## src/rtl/fifo_wr_arbiter.sv

```systemverilog
// Two-requester round-robin arbiter feeding a FIFO write port through a one-word push register.
// Optional stall counter enabled by defining FIFO_ARB_STALL_CNT_EN.
module fifo_wr_arbiter #(
   parameter int unsigned DATA_WIDTH = 8,
   parameter int unsigned CNT_WIDTH  = 8
) (
   input  logic                  CLK,
   input  logic                  RST,
   input  logic                  REQ0_VLD,
   input  logic [DATA_WIDTH-1:0] REQ0_DATA,
   output logic                  REQ0_RDY,
   input  logic                  REQ1_VLD,
   input  logic [DATA_WIDTH-1:0] REQ1_DATA,
   output logic                  REQ1_RDY,
   input  logic                  W_FULL,
   output logic                  W_INC,
   output logic [DATA_WIDTH-1:0] W_DATA,
   output logic [CNT_WIDTH-1:0]  STALL_CNT
);

   typedef enum logic {IDLE, PUSH} state_t;

   state_t                state, state_nxt;
   logic                  pri;
   logic                  accept;
   logic                  gnt0, gnt1;
   logic                  xfer;
   logic [DATA_WIDTH-1:0] data_sel;

   always_ff @(posedge CLK or negedge RST) begin
      if (!RST) begin
         state  <= IDLE;
         W_DATA <= '0;
         pri    <= 1'b0;
      end else begin
         state <= state_nxt;
         if (xfer) begin
            W_DATA <= data_sel;
            pri    <= gnt0;
         end
      end
   end

   // RDY is gated by RST so nothing is accepted while reset holds state in IDLE
   always_comb begin
      accept    = (state == IDLE) || !W_FULL;
      gnt0      = REQ0_VLD && (!REQ1_VLD || !pri);
      gnt1      = REQ1_VLD && (!REQ0_VLD || pri);
      REQ0_RDY  = RST && accept && gnt0;
      REQ1_RDY  = RST && accept && gnt1;
      xfer      = REQ0_RDY || REQ1_RDY;
      data_sel  = gnt0 ? REQ0_DATA : REQ1_DATA;
      W_INC     = (state == PUSH);
      state_nxt = IDLE;
      if (xfer || (state == PUSH && W_FULL)) begin
         state_nxt = PUSH;
      end
   end

`ifdef FIFO_ARB_STALL_CNT_EN
   logic [CNT_WIDTH-1:0] stall_cnt;

   always_ff @(posedge CLK or negedge RST) begin
      if (!RST) begin
         stall_cnt <= '0;
      end else if (state == PUSH && W_FULL && stall_cnt != '1) begin
         stall_cnt <= stall_cnt + 1'b1;
      end
   end

   assign STALL_CNT = stall_cnt;
`else
   assign STALL_CNT = '0;
`endif

endmodule

```

## config.mk

```make
export PLATFORM = ihp-sg13g2
export DESIGN_NAME = fifo_wr_arbiter
export DESIGN_NICKNAME = d
export VERILOG_FILES = /design/src/rtl/fifo_wr_arbiter.sv
export SDC_FILE = /design/constraint.sdc
export NUM_CORES = 1
export LEC_CHECK = 0
export BUFFER_PORTS_ARGS = -buffer_cell sg13g2_buf_2
export CORE_MARGIN = 25
export CORE_UTILIZATION = 23
export CTS_BUF_LIST = sg13g2_buf_16
export DETAILED_ROUTE_END_ITERATION = 8
export PLACE_DENSITY_LB_ADDON = 0.12
export SLEW_MARGIN = 0
export SYNTH_ARGS = -nofsm -noshare
export SYNTH_HDL_FRONTEND = slang
export SYNTH_SLANG_ARGS = --single-unit
```

## constraint.sdc

```tcl
create_clock -name CLK -period 0.9 [get_ports CLK]
set_input_delay 0.09 -clock CLK [delete_from_list [all_inputs] [get_ports CLK]]
set_output_delay 0.09 -clock CLK [all_outputs]
set_load 0.005 [all_outputs]
```

==> impl_metrics.json, run 1 <==
{
  "ys_types": 17,
  "drc": 0,
  "syn_area_per_cell_sq_um": 15.3,
  "cts_max_level": 1,
  "p_int_mw": 1.29,
  "cts.path.max_buffers": 2,
  "fp.dieW_microns": 116,
  "crit_type": "register to register",
  "clock_latency_ns": 0.12,
  "switchingPower_mw": 0.279,
  "syn_inst": 66,
  "place.gp.congestion": 0.495,
  "post-place-ws_ns": 0.0690,
  "regArea_sq_um": 490,
  "period_share_pct": 92.4,
  "area_growth_pct": 41.0,
  "clock.fmax_mhz": 1200,
  "p_leak_nw": 180,
  "cts_inserted_buffers": 3,
  "wl_per_cell_microns": 29.4,
  "tightest_slew_ns": 0.225,
  "taps": 0,
  "mostFrequentLayoutCell": "buf_2",
  "layout.nets": 125,
  "arrival_ns": 0.81,
  "n_antenna_cell": 0,
  "rsz0062_at_grt": "no",
  "critPathTopFamily": "simple AND/OR/NAND/NOR gates",
  "dp.cells": 99,
  "path_cells": "nand2_2 -> and4_2 -> buf_1 -> a221oi_1",
  "ys_seq_area_share_pct": 48.4,
  "drive_gt1_share_pct": 39.2,
  "cts_sinks": 10,
  "drv_fanout": 0,
  "finalSetupTns_ns": 0,
  "routed-wl-metal4_microns": 0,
  "postLayoutCoreUtil_pct": 33.8,
  "cpPeakStageDelay_ns": 0.20,
  "hold_viol": 0,
  "critPathLaunchType": "register",
  "drtIter0Drc": 26,
  "worstPathRequired_ns": 0.88,
  "clkSlewWorstSetupHoldPaths_ns": 0.02,
  "vdd_drop_max_v": 0.00907,
  "setup_ws_ns": 0.0687,
  "hold_ws_ns": 0.153,
  "final_cell_area_sq_mm": 0.00143,
  "num_rows": 17,
  "ys_warn_count": 1,
  "vias_per_cell": 5.04,
  "status": "finished clean",
  "syn_area_sq_mm": 0.00101,
  "metal2_length_microns": 1650,
  "p_clk_share_pct": 39.8,
  "routed_wl_microns": 3000,
  "multi_input_area_sq_um": 339,
  "grt_first_pass_wirelength_microns": 4360,
  "cp-end-kind": "register",
  "io_pins": 40,
  "p_per_area_mw_per_mm2": 1100,
  "p_sw_share_pct": 17.8,
  "placed_cell_area_sq_mm": 0.00129,
  "cts-root-buf": "buf_16",
  "pwr-share-comb_pct": 13.9,
  "stdcell_count": 102,
  "portBuffers": 31,
  "coreArea_sq_mm": 0.00423,
  "final_max_slew_viol_count": 0,
  "min_period_ns": 0.831,
  "fill_cells": 301,
  "die-area_sq_mm": 0.0135,
  "final_cell_mix": "31 x buf_2, 16 x inv_1, 10 x dfrbpq_1",
  "start_util_pct": 24.0,
  "first_pass_iters": 2,
  "finalSetupViolations": 0,
  "ys_seq_elements": 10,
  "holdCritPathClass": "primary input to register",
  "dpl.hpwl_microns": 2510,
  "postRouteAntennaNets": 0,
  "maxSlewHeadroom_pct": 91.0,
  "gr-total-overflow": 0,
  "critPathSlowestCell": "dfrbpq_1",
  "finalPower_mw": 1.57,
  "grt_max_degree": 9,
  "path_max_fanout": 8,
  "grt_util_all_layers_pct": 3.06,
  "die_h_microns": 116,
  "worstPathBufferInverterCount": 1,
  "p_seq_share_pct": 46.3,
  "cts_tree": "built",
  "cap_violations": 0,
  "antenna_found_initial": 0,
  "fin_skew_ns": 0.000488,
  "vias": 514,
  "wl_metal3_microns": 1350,
  "first_global_vias": 609
}
==> layout make-up <==
class	count	area share, %
flip-flops and latches	10	34.3
tie cells	8	4.07
clock buffers	3	9.53
inverters	16	6.10
repair buffers	36	22.2
multi-input cells	29	23.8
==> power groups by stage <==
stage               sequential (mW)  combinational (mW)  clock [mW]
detailed placement            0.731               0.224           0
CTS                           0.728               0.225       0.633
finish                        0.726               0.219       0.625
global placement              0.728               0.227           0
floorplan                     0.729               0.101           0
global route                  0.735               0.253       0.650
==> Yosys cell counts, drive strengths merged <==
library cell / count / area [sq um]
nor2b: 1 / 12.7
nand2b: 1 / 14.5
and4: 1 / 16.3
nor3: 1 / 9.07
nor4: 8 / 87.1
inv: 16 / 87.1
nand3: 1 / 9.07
buf: 10 / 90.7
dfrbpq: 10 / 490
o21ai: 3 / 27.2
and2: 1 / 9.07
a221oi: 8 / 116
tielo: 1 / 7.26
nand2: 4 / 36.3
==> cell families (layout without fill, tap and decap cells) <==
kind of cell / after synthesis / in the layout / share of synthesized area, %
compound gates: 11 / 11 / 14.2
buf+inv: 26 / 55 / 17.6
flops: 10 / 10 / 48.4
other cells: 1 / 8 / 0.717
simple gates: 18 / 18 / 19.2
==> worst min-delay path, stage by stage <==
cell and delay (ns):
buf_2 0.06, inv_1 0.03, a221oi_1 0.06
==> flip-flops by register name (all words and copies together) (netlist names) <==
signal	count
W_DATA	8
pri	1
W_INC	1
==> routing by layer <==
metal | vias to the layer above | track usage, % | part of all wire, %
Metal1 | 294 | - | -
Metal2 | 220 | 7.34 | 55
Metal3 | 0 | 5.12 | 45
Metal4 | 0 | 0 | 0
Metal5 | - | 0 | 0
==> final timing paths <==
kind / startpoint / endpoint / slack, ns / depth (start not counted)
max: W_INC / W_DATA[0] / 0.07 / 4
min in group asynchronous: RST / W_DATA[1] / 0.21 / 1
max in group asynchronous: RST / W_INC / 0.39 / 2
min: REQ0_DATA[2] / W_DATA[2] / 0.15 / 3
min reg2reg: W_DATA[3] / W_DATA[3] / 0.30 / 2
max reg2reg: W_INC / W_DATA[0] / 0.07 / 4
==> timing repair <==
action	4_1_cts	5_1_grt
setup buffers	0	0
resized for setup	0	1
hold buffers	0	0
endpoints found under the setup margin	0	4
(Power assumes the default switching activity.)
==> run 2: changes to the inputs <==
--- a/config.mk
+++ b/config.mk
@@ -5,6 +5,7 @@
 export SDC_FILE = /design/constraint.sdc
 export NUM_CORES = 1
 export LEC_CHECK = 0
+export ABC_AREA = 1
 export BUFFER_PORTS_ARGS = -buffer_cell sg13g2_buf_2
 export CORE_MARGIN = 25
 export CORE_UTILIZATION = 23
==> constraint.sdc (replaced) <==
create_clock -name CLK -period 0.85 [get_ports CLK]
set_input_delay 0.085 -clock CLK [delete_from_list [all_inputs] [get_ports CLK]]
set_output_delay 0.085 -clock CLK [all_outputs]
set_load 0.005 [all_outputs]
==> impl_metrics.json, run 2 <==
{
  "vdd_drop_max_v": 0.00359,
  "path_max_fanout": 4,
  "hold_viol": 0,
  "tightest_slew_ns": 0.184,
  "critPathLaunchType": "register",
  "cts_max_level": 1,
  "start_util_pct": 24.8,
  "period_share_pct": 91.9,
  "postLayoutCoreUtil_pct": 36.2,
  "finalSetupViolations": 0,
  "use_metal3_pct": 4.92,
  "antenna_found_initial": 0,
  "setup_ws_ns": 0.0686,
  "metal2_length_microns": 1780,
  "postRouteAntennaNets": 0,
  "routed_wl_microns": 3150,
  "gr-usage-metal4_pct": 0,
  "first_pass_iters": 4,
  "synth_mux_area_share_pct": 0,
  "switchingPower_mw": 0.374,
  "yosys-top-cells-count": "44 x nand2_1, 10 x dfrbpq_1, 9 x nand3_1, 8 x buf_1",
  "p_int_mw": 1.54,
  "cts_tree": "built",
  "pwr-share-comb_pct": 19.3,
  "hold_start": "W_FULL",
  "rsz0062_at_grt": "yes",
  "setup.worst_path.start": "pri",
  "area_growth_pct": 46.0,
  "synth-xor-area-share_pct": 0,
  "io_pins": 40,
  "clock_latency_ns": 0.12,
  "num_rows": 17,
  "mostFrequentLayoutCell": "nand2_1",
  "synth_compound_area_share_pct": 3.85,
  "grt_first_pass_wirelength_microns": 4540,
  "vias_per_cell": 4.78,
  "holdCritPathClass": "primary input to register",
  "p_clk_share_pct": 34.3,
  "p_leak_nw": 180,
  "cp-end-kind": "primary output",
  "worstPathRequired_ns": 0.76,
  "portBuffers": 31,
  "routed-wl-metal4_microns": 19,
  "ys_seq_elements": 10,
  "regArea_sq_um": 492,
  "ys_warn_count": 1,
  "fin_skew_ns": 0.000237,
  "syn_inst": 85,
  "post-place-ws_ns": 0.0197,
  "arrival_ns": 0.70,
  "top_register": "W_DATA",
  "fp.dieW_microns": 119,
  "top_usage_layer": "Metal2",
  "clkSlewWorstSetupHoldPaths_ns": 0.02,
  "cts_sinks": 10,
  "clock.fmax_mhz": 1280,
  "yosysTopAreaCellShare_pct": 45.2,
  "cts-root-buf": "buf_16",
  "die_h_microns": 119,
  "cts_inserted_buffers": 3,
  "first_global_vias": 645,
  "grt_util_all_layers_pct": 3.06,
  "p_seq_share_pct": 46.4,
  "yosysMostFrequentCell": "nand2_1",
  "p_sw_share_pct": 19.6,
  "maxSlewHeadroom_pct": 92.7,
  "syn_area_per_cell_sq_um": 12.8,
  "grtUsagemetal2_pct": 7.64,
  "ys_types": 14,
  "final_cell_mix": "41 x nand2_1, 33 x buf_2, 9 x dfrbpq_1, 9 x nand3_1, 8 x tielo",
  "cts.path.max_buffers": 2,
  "drv_fanout": 0,
  "yosys.area_share.simple_pct": 40.5,
  "min_period_ns": 0.781,
  "place.gp.congestion": 0.500,
  "layout.nets": 148,
  "ys_seq_area_share_pct": 45.2,
  "n_antenna_cell": 0,
  "drtIter0Drc": 36,
  "die-area_sq_mm": 0.0141,
  "crit_type": "register to primary output",
  "grt_max_degree": 9,
  "synth_area_leaders": "dfrbpq_1 45%, nand2_1 29%, nand3_1 7.5%, buf_1 5.4%, a21oi_2 2.7%",
  "drive_gt1_share_pct": 40.0,
  "drc": 0,
  "wl_per_cell_microns": 25.2,
  "multi_input_area_sq_um": 499,
  "synth_comb_area_leader": "simple AND/OR/NAND/NOR gates",
  "vias": 597,
  "synthFlopType": "dfrbpq_1",
  "p_per_area_mw_per_mm2": 1210,
  "syn_area_sq_mm": 0.00109,
  "gr-total-overflow": 0,
  "status": "finished clean",
  "taps": 0,
  "reg2reg_from": "pri",
  "yosysTopAreaCell": "dfrbpq_1",
  "coreArea_sq_mm": 0.00438,
  "cap_violations": 0,
  "largest_register_ffs": 8,
  "dpl.hpwl_microns": 2590,
  "final_max_slew_viol_count": 0,
  "wl_metal3_microns": 1350,
  "fill_cells": 312
}
run 2: final timing paths:
path,to,slack (ns),cells past startpoint
hold reg to reg,W_DATA[7],0.30,2
setup / recovery,REQ1_RDY,0.07,6
setup reg to reg,pri,0.08,6
hold / removal,W_INC,0.18,3
min in group asynchronous,W_DATA[4],0.30,2
max in group asynchronous,W_DATA[5],0.30,3
run 2: cell families after synthesis:
logic type / Yosys count
AOI/OAI and AO/OA: 3
DFF: 10
other: 1
buffers and inverters: 14
and+or+nand+nor: 57
run 2: worst max-delay path: stages, from the launching register on:
cell	delay, ns
dfrbpq_2	0.20
nor2_2	0.05
nor2b_2	0.06
nand2_2	0.08
buf_8	0.09
inv_1	0.03
buf_2	0.07
run 2: area by class of cell:
cell class                      instances  share of cell area, %
Multi-Input combinational cell         60                   31.5
Sequential cell                        10                   31.0
Timing Repair Buffer                   40                   23.6
Clock buffer                            3                   8.59
Tie cell                                8                   3.67
Inverter                                4                   1.60
run 2: power by group through the flow:
stage          sequential [mW]  clock (mW)  combinational (mW)
4_1_cts                  0.886       0.669               0.361
3_5_place_dp             0.889           0               0.351
3_3_place_gp             0.886           0               0.352
5_1_grt                  0.900       0.684               0.427
2_1_floorplan            0.880           0               0.164
6_report                 0.886       0.655               0.369
run 2: layer usage:
layer,share of wire [%],vias to the layer above
Metal2,57,256
Metal3,43,4
Metal1,-,337
Metal4,0.60,0
Metal5,0,-
run 2: timing repair:
item	4_1_cts	5_1_grt
hold buffers	0	0
endpoints found under the setup margin	1	10
pin swaps	0	1
gates resized for setup	2	7
setup buffers	2	1
run 2: stage by stage:
stage                     TNS (ns)  area (sq um)  power (mW)  instances  hold slack [ns]
final                            0          1580        1.91        125            0.185
after global routing       -0.0354          1580        2.01        125            0.196
after detailed placement         0          1380        1.24        119            0.291
after global placement           0          1380        1.24        119            0.296
after CTS                        0          1540        1.91        124            0.175
after floorplan                  0          1140        1.04         92            0.182
==> run 3: changes to the inputs <==
--- a/config.mk
+++ b/config.mk
@@ -5,7 +5,6 @@
 export SDC_FILE = /design/constraint.sdc
 export NUM_CORES = 1
 export LEC_CHECK = 0
-export ABC_AREA = 1
 export BUFFER_PORTS_ARGS = -buffer_cell sg13g2_buf_2
 export CORE_MARGIN = 25
 export CORE_UTILIZATION = 23
==> impl_metrics.json, run 3 (synthesis gave the netlist of run 1 again) <==
{
  "worstPathBufferInverterCount": 2,
  "dpl.hpwl_microns": 2580,
  "tightest_slew_ns": 0.178,
  "final_cell_mix": "31 x buf_2, 16 x inv_1, 9 x dfrbpq_1",
  "post-place-ws_ns": 0.0263,
  "p_per_area_mw_per_mm2": 1130,
  "crit_type": "register to primary output",
  "grt_first_pass_wirelength_microns": 4440,
  "gr-total-overflow": 0,
  "drive_gt1_share_pct": 40.2,
  "n_antenna_cell": 0,
  "vdd_drop_max_v": 0.00561,
  "postRouteAntennaNets": 0,
  "cts.path.max_buffers": 2,
  "critPathSlowestCell": "dfrbpq_1",
  "reg2reg_from": "W_INC",
  "taps": 0,
  "min_period_ns": 0.787,
  "path_cells": "and2_1 -> buf_1 -> nor3_2 -> buf_2",
  "finalSetupTns_ns": 0,
  "period_share_pct": 92.5,
  "cts_inserted_buffers": 3,
  "cts_max_level": 1,
  "finalSetupViolations": 0,
  "finalPower_mw": 1.68,
  "routed_wl_microns": 3030,
  "worstPathRequired_ns": 0.76,
  "cts_tree": "built",
  "start_util_pct": 24.0,
  "first_pass_iters": 4,
  "critPathTopFamily": "buffers and inverters",
  "vias": 555,
  "reg2reg_slack_ns": 0.08,
  "hold_start": "REQ0_DATA[6]",
  "area_growth_pct": 46.8,
  "path_max_fanout": 5,
  "status": "finished clean",
  "setup_ws_ns": 0.0634,
  "antenna_found_initial": 0,
  "cap_violations": 0,
  "num_rows": 17,
  "critPathLaunchType": "register",
  "io_pins": 40,
  "portBuffers": 31,
  "drv_fanout": 0,
  "fill_cells": 290,
  "die-area_sq_mm": 0.0135,
  "multi_input_area_sq_um": 345,
  "fin_skew_ns": 0.000365,
  "drc": 0,
  "clock.fmax_mhz": 1270,
  "maxSlewHeadroom_pct": 92.9,
  "first_global_vias": 655,
  "setup.worst_path.start": "W_INC",
  "top_register": "W_DATA",
  "hold_viol": 0,
  "grt_max_degree": 9,
  "clkSlewWorstSetupHoldPaths_ns": 0.02,
  "fp.dieW_microns": 116,
  "drtIter0Drc": 36,
  "cpPeakStageDelay_ns": 0.19,
  "arrival_ns": 0.70,
  "rsz0062_at_grt": "no",
  "vias_per_cell": 5.19,
  "largest_register_ffs": 8,
  "p_leak_nw": 178,
  "cts_sinks": 10,
  "wl_metal3_microns": 1410,
  "clock_latency_ns": 0.12,
  "coreArea_sq_mm": 0.00423,
  "grt_util_all_layers_pct": 3.09,
  "place.gp.congestion": 0.499,
  "metal2_length_microns": 1600,
  "cts-root-buf": "buf_16",
  "die_h_microns": 116,
  "cp-end-kind": "primary output",
  "mostFrequentLayoutCell": "buf_2",
  "postLayoutCoreUtil_pct": 35.2,
  "final_max_slew_viol_count": 0,
  "layout.nets": 130,
  "routed-wl-metal4_microns": 21,
  "wl_per_cell_microns": 28.3,
  "holdCritPathClass": "primary input to register",
  "regArea_sq_um": 492
}
run 3: cell count changes in the layout (fill, tap and decap cells not counted), sizes merged:
| cell | change |
|---|---|
| a21o | -1 |
| a21oi | -2 |
| a221oi | +8 |
| and2 | +1 |
| and4 | +1 |
| buf | +1 |
| inv | +12 |
| nand2 | -42 |
| nand2b | +1 |
| nand3 | -8 |
| nor2 | -1 |
| nor3 | +1 |
| nor4 | +8 |
| o21ai | +3 |
run 3: where the power goes:
| group | internal (mW) | switching, mW |
|---|---|---|
| clock network | 0.513 | 0.157 |
| registers | 0.740 | 0.0319 |
| logic | 0.125 | 0.118 |
| total | 1.38 | 0.307 |
run 3: metrics by stage:
step / cell area [sq um] / hold slack [ns] / instances
after floorplan: 1060 / 0.182 / 73
after global placement: 1320 / 0.273 / 102
after detailed placement: 1320 / 0.272 / 102
after CTS: 1460 / 0.141 / 105
after global routing: 1490 / 0.146 / 107
final: 1490 / 0.145 / 107
run 3: cell type report:
class	instances	share of cell area, %
Sequential cell	10	33.1
Timing Repair Buffer	41	24.8
Multi-Input combinational cell	29	23.2
Clock buffer	3	9.16
Inverter	16	5.86
Tie cell	8	3.91
run 3: what timing repair did:
action | CTS | global route
setup buffers | 0 | 2
endpoints found under the setup margin | 0 | 4
hold buffers | 0 | 0
gates resized for setup | 0 | 3
run 3: final timing paths:
check,endpoint,cells past startpoint
worst min-delay path,W_DATA[6],3
worst max register to register,W_DATA[5],4
max in group asynchronous,W_DATA[7],2
worst max-delay path,REQ1_RDY,4
worst min register to register,pri,1
min in group asynchronous,pri,1
run 3: worst min-delay path, stage by stage:
cell and delay (ns):
buf_2 0.06, inv_1 0.03, a221oi_1 0.06
run 3: routing by layer:
metal,global-route usage [%],up-vias,part of all wire (%)
Metal3,5.36,3,46
Metal2,7.20,250,53
Metal1,-,302,-
Metal5,0,-,0
Metal4,0,0,0.69
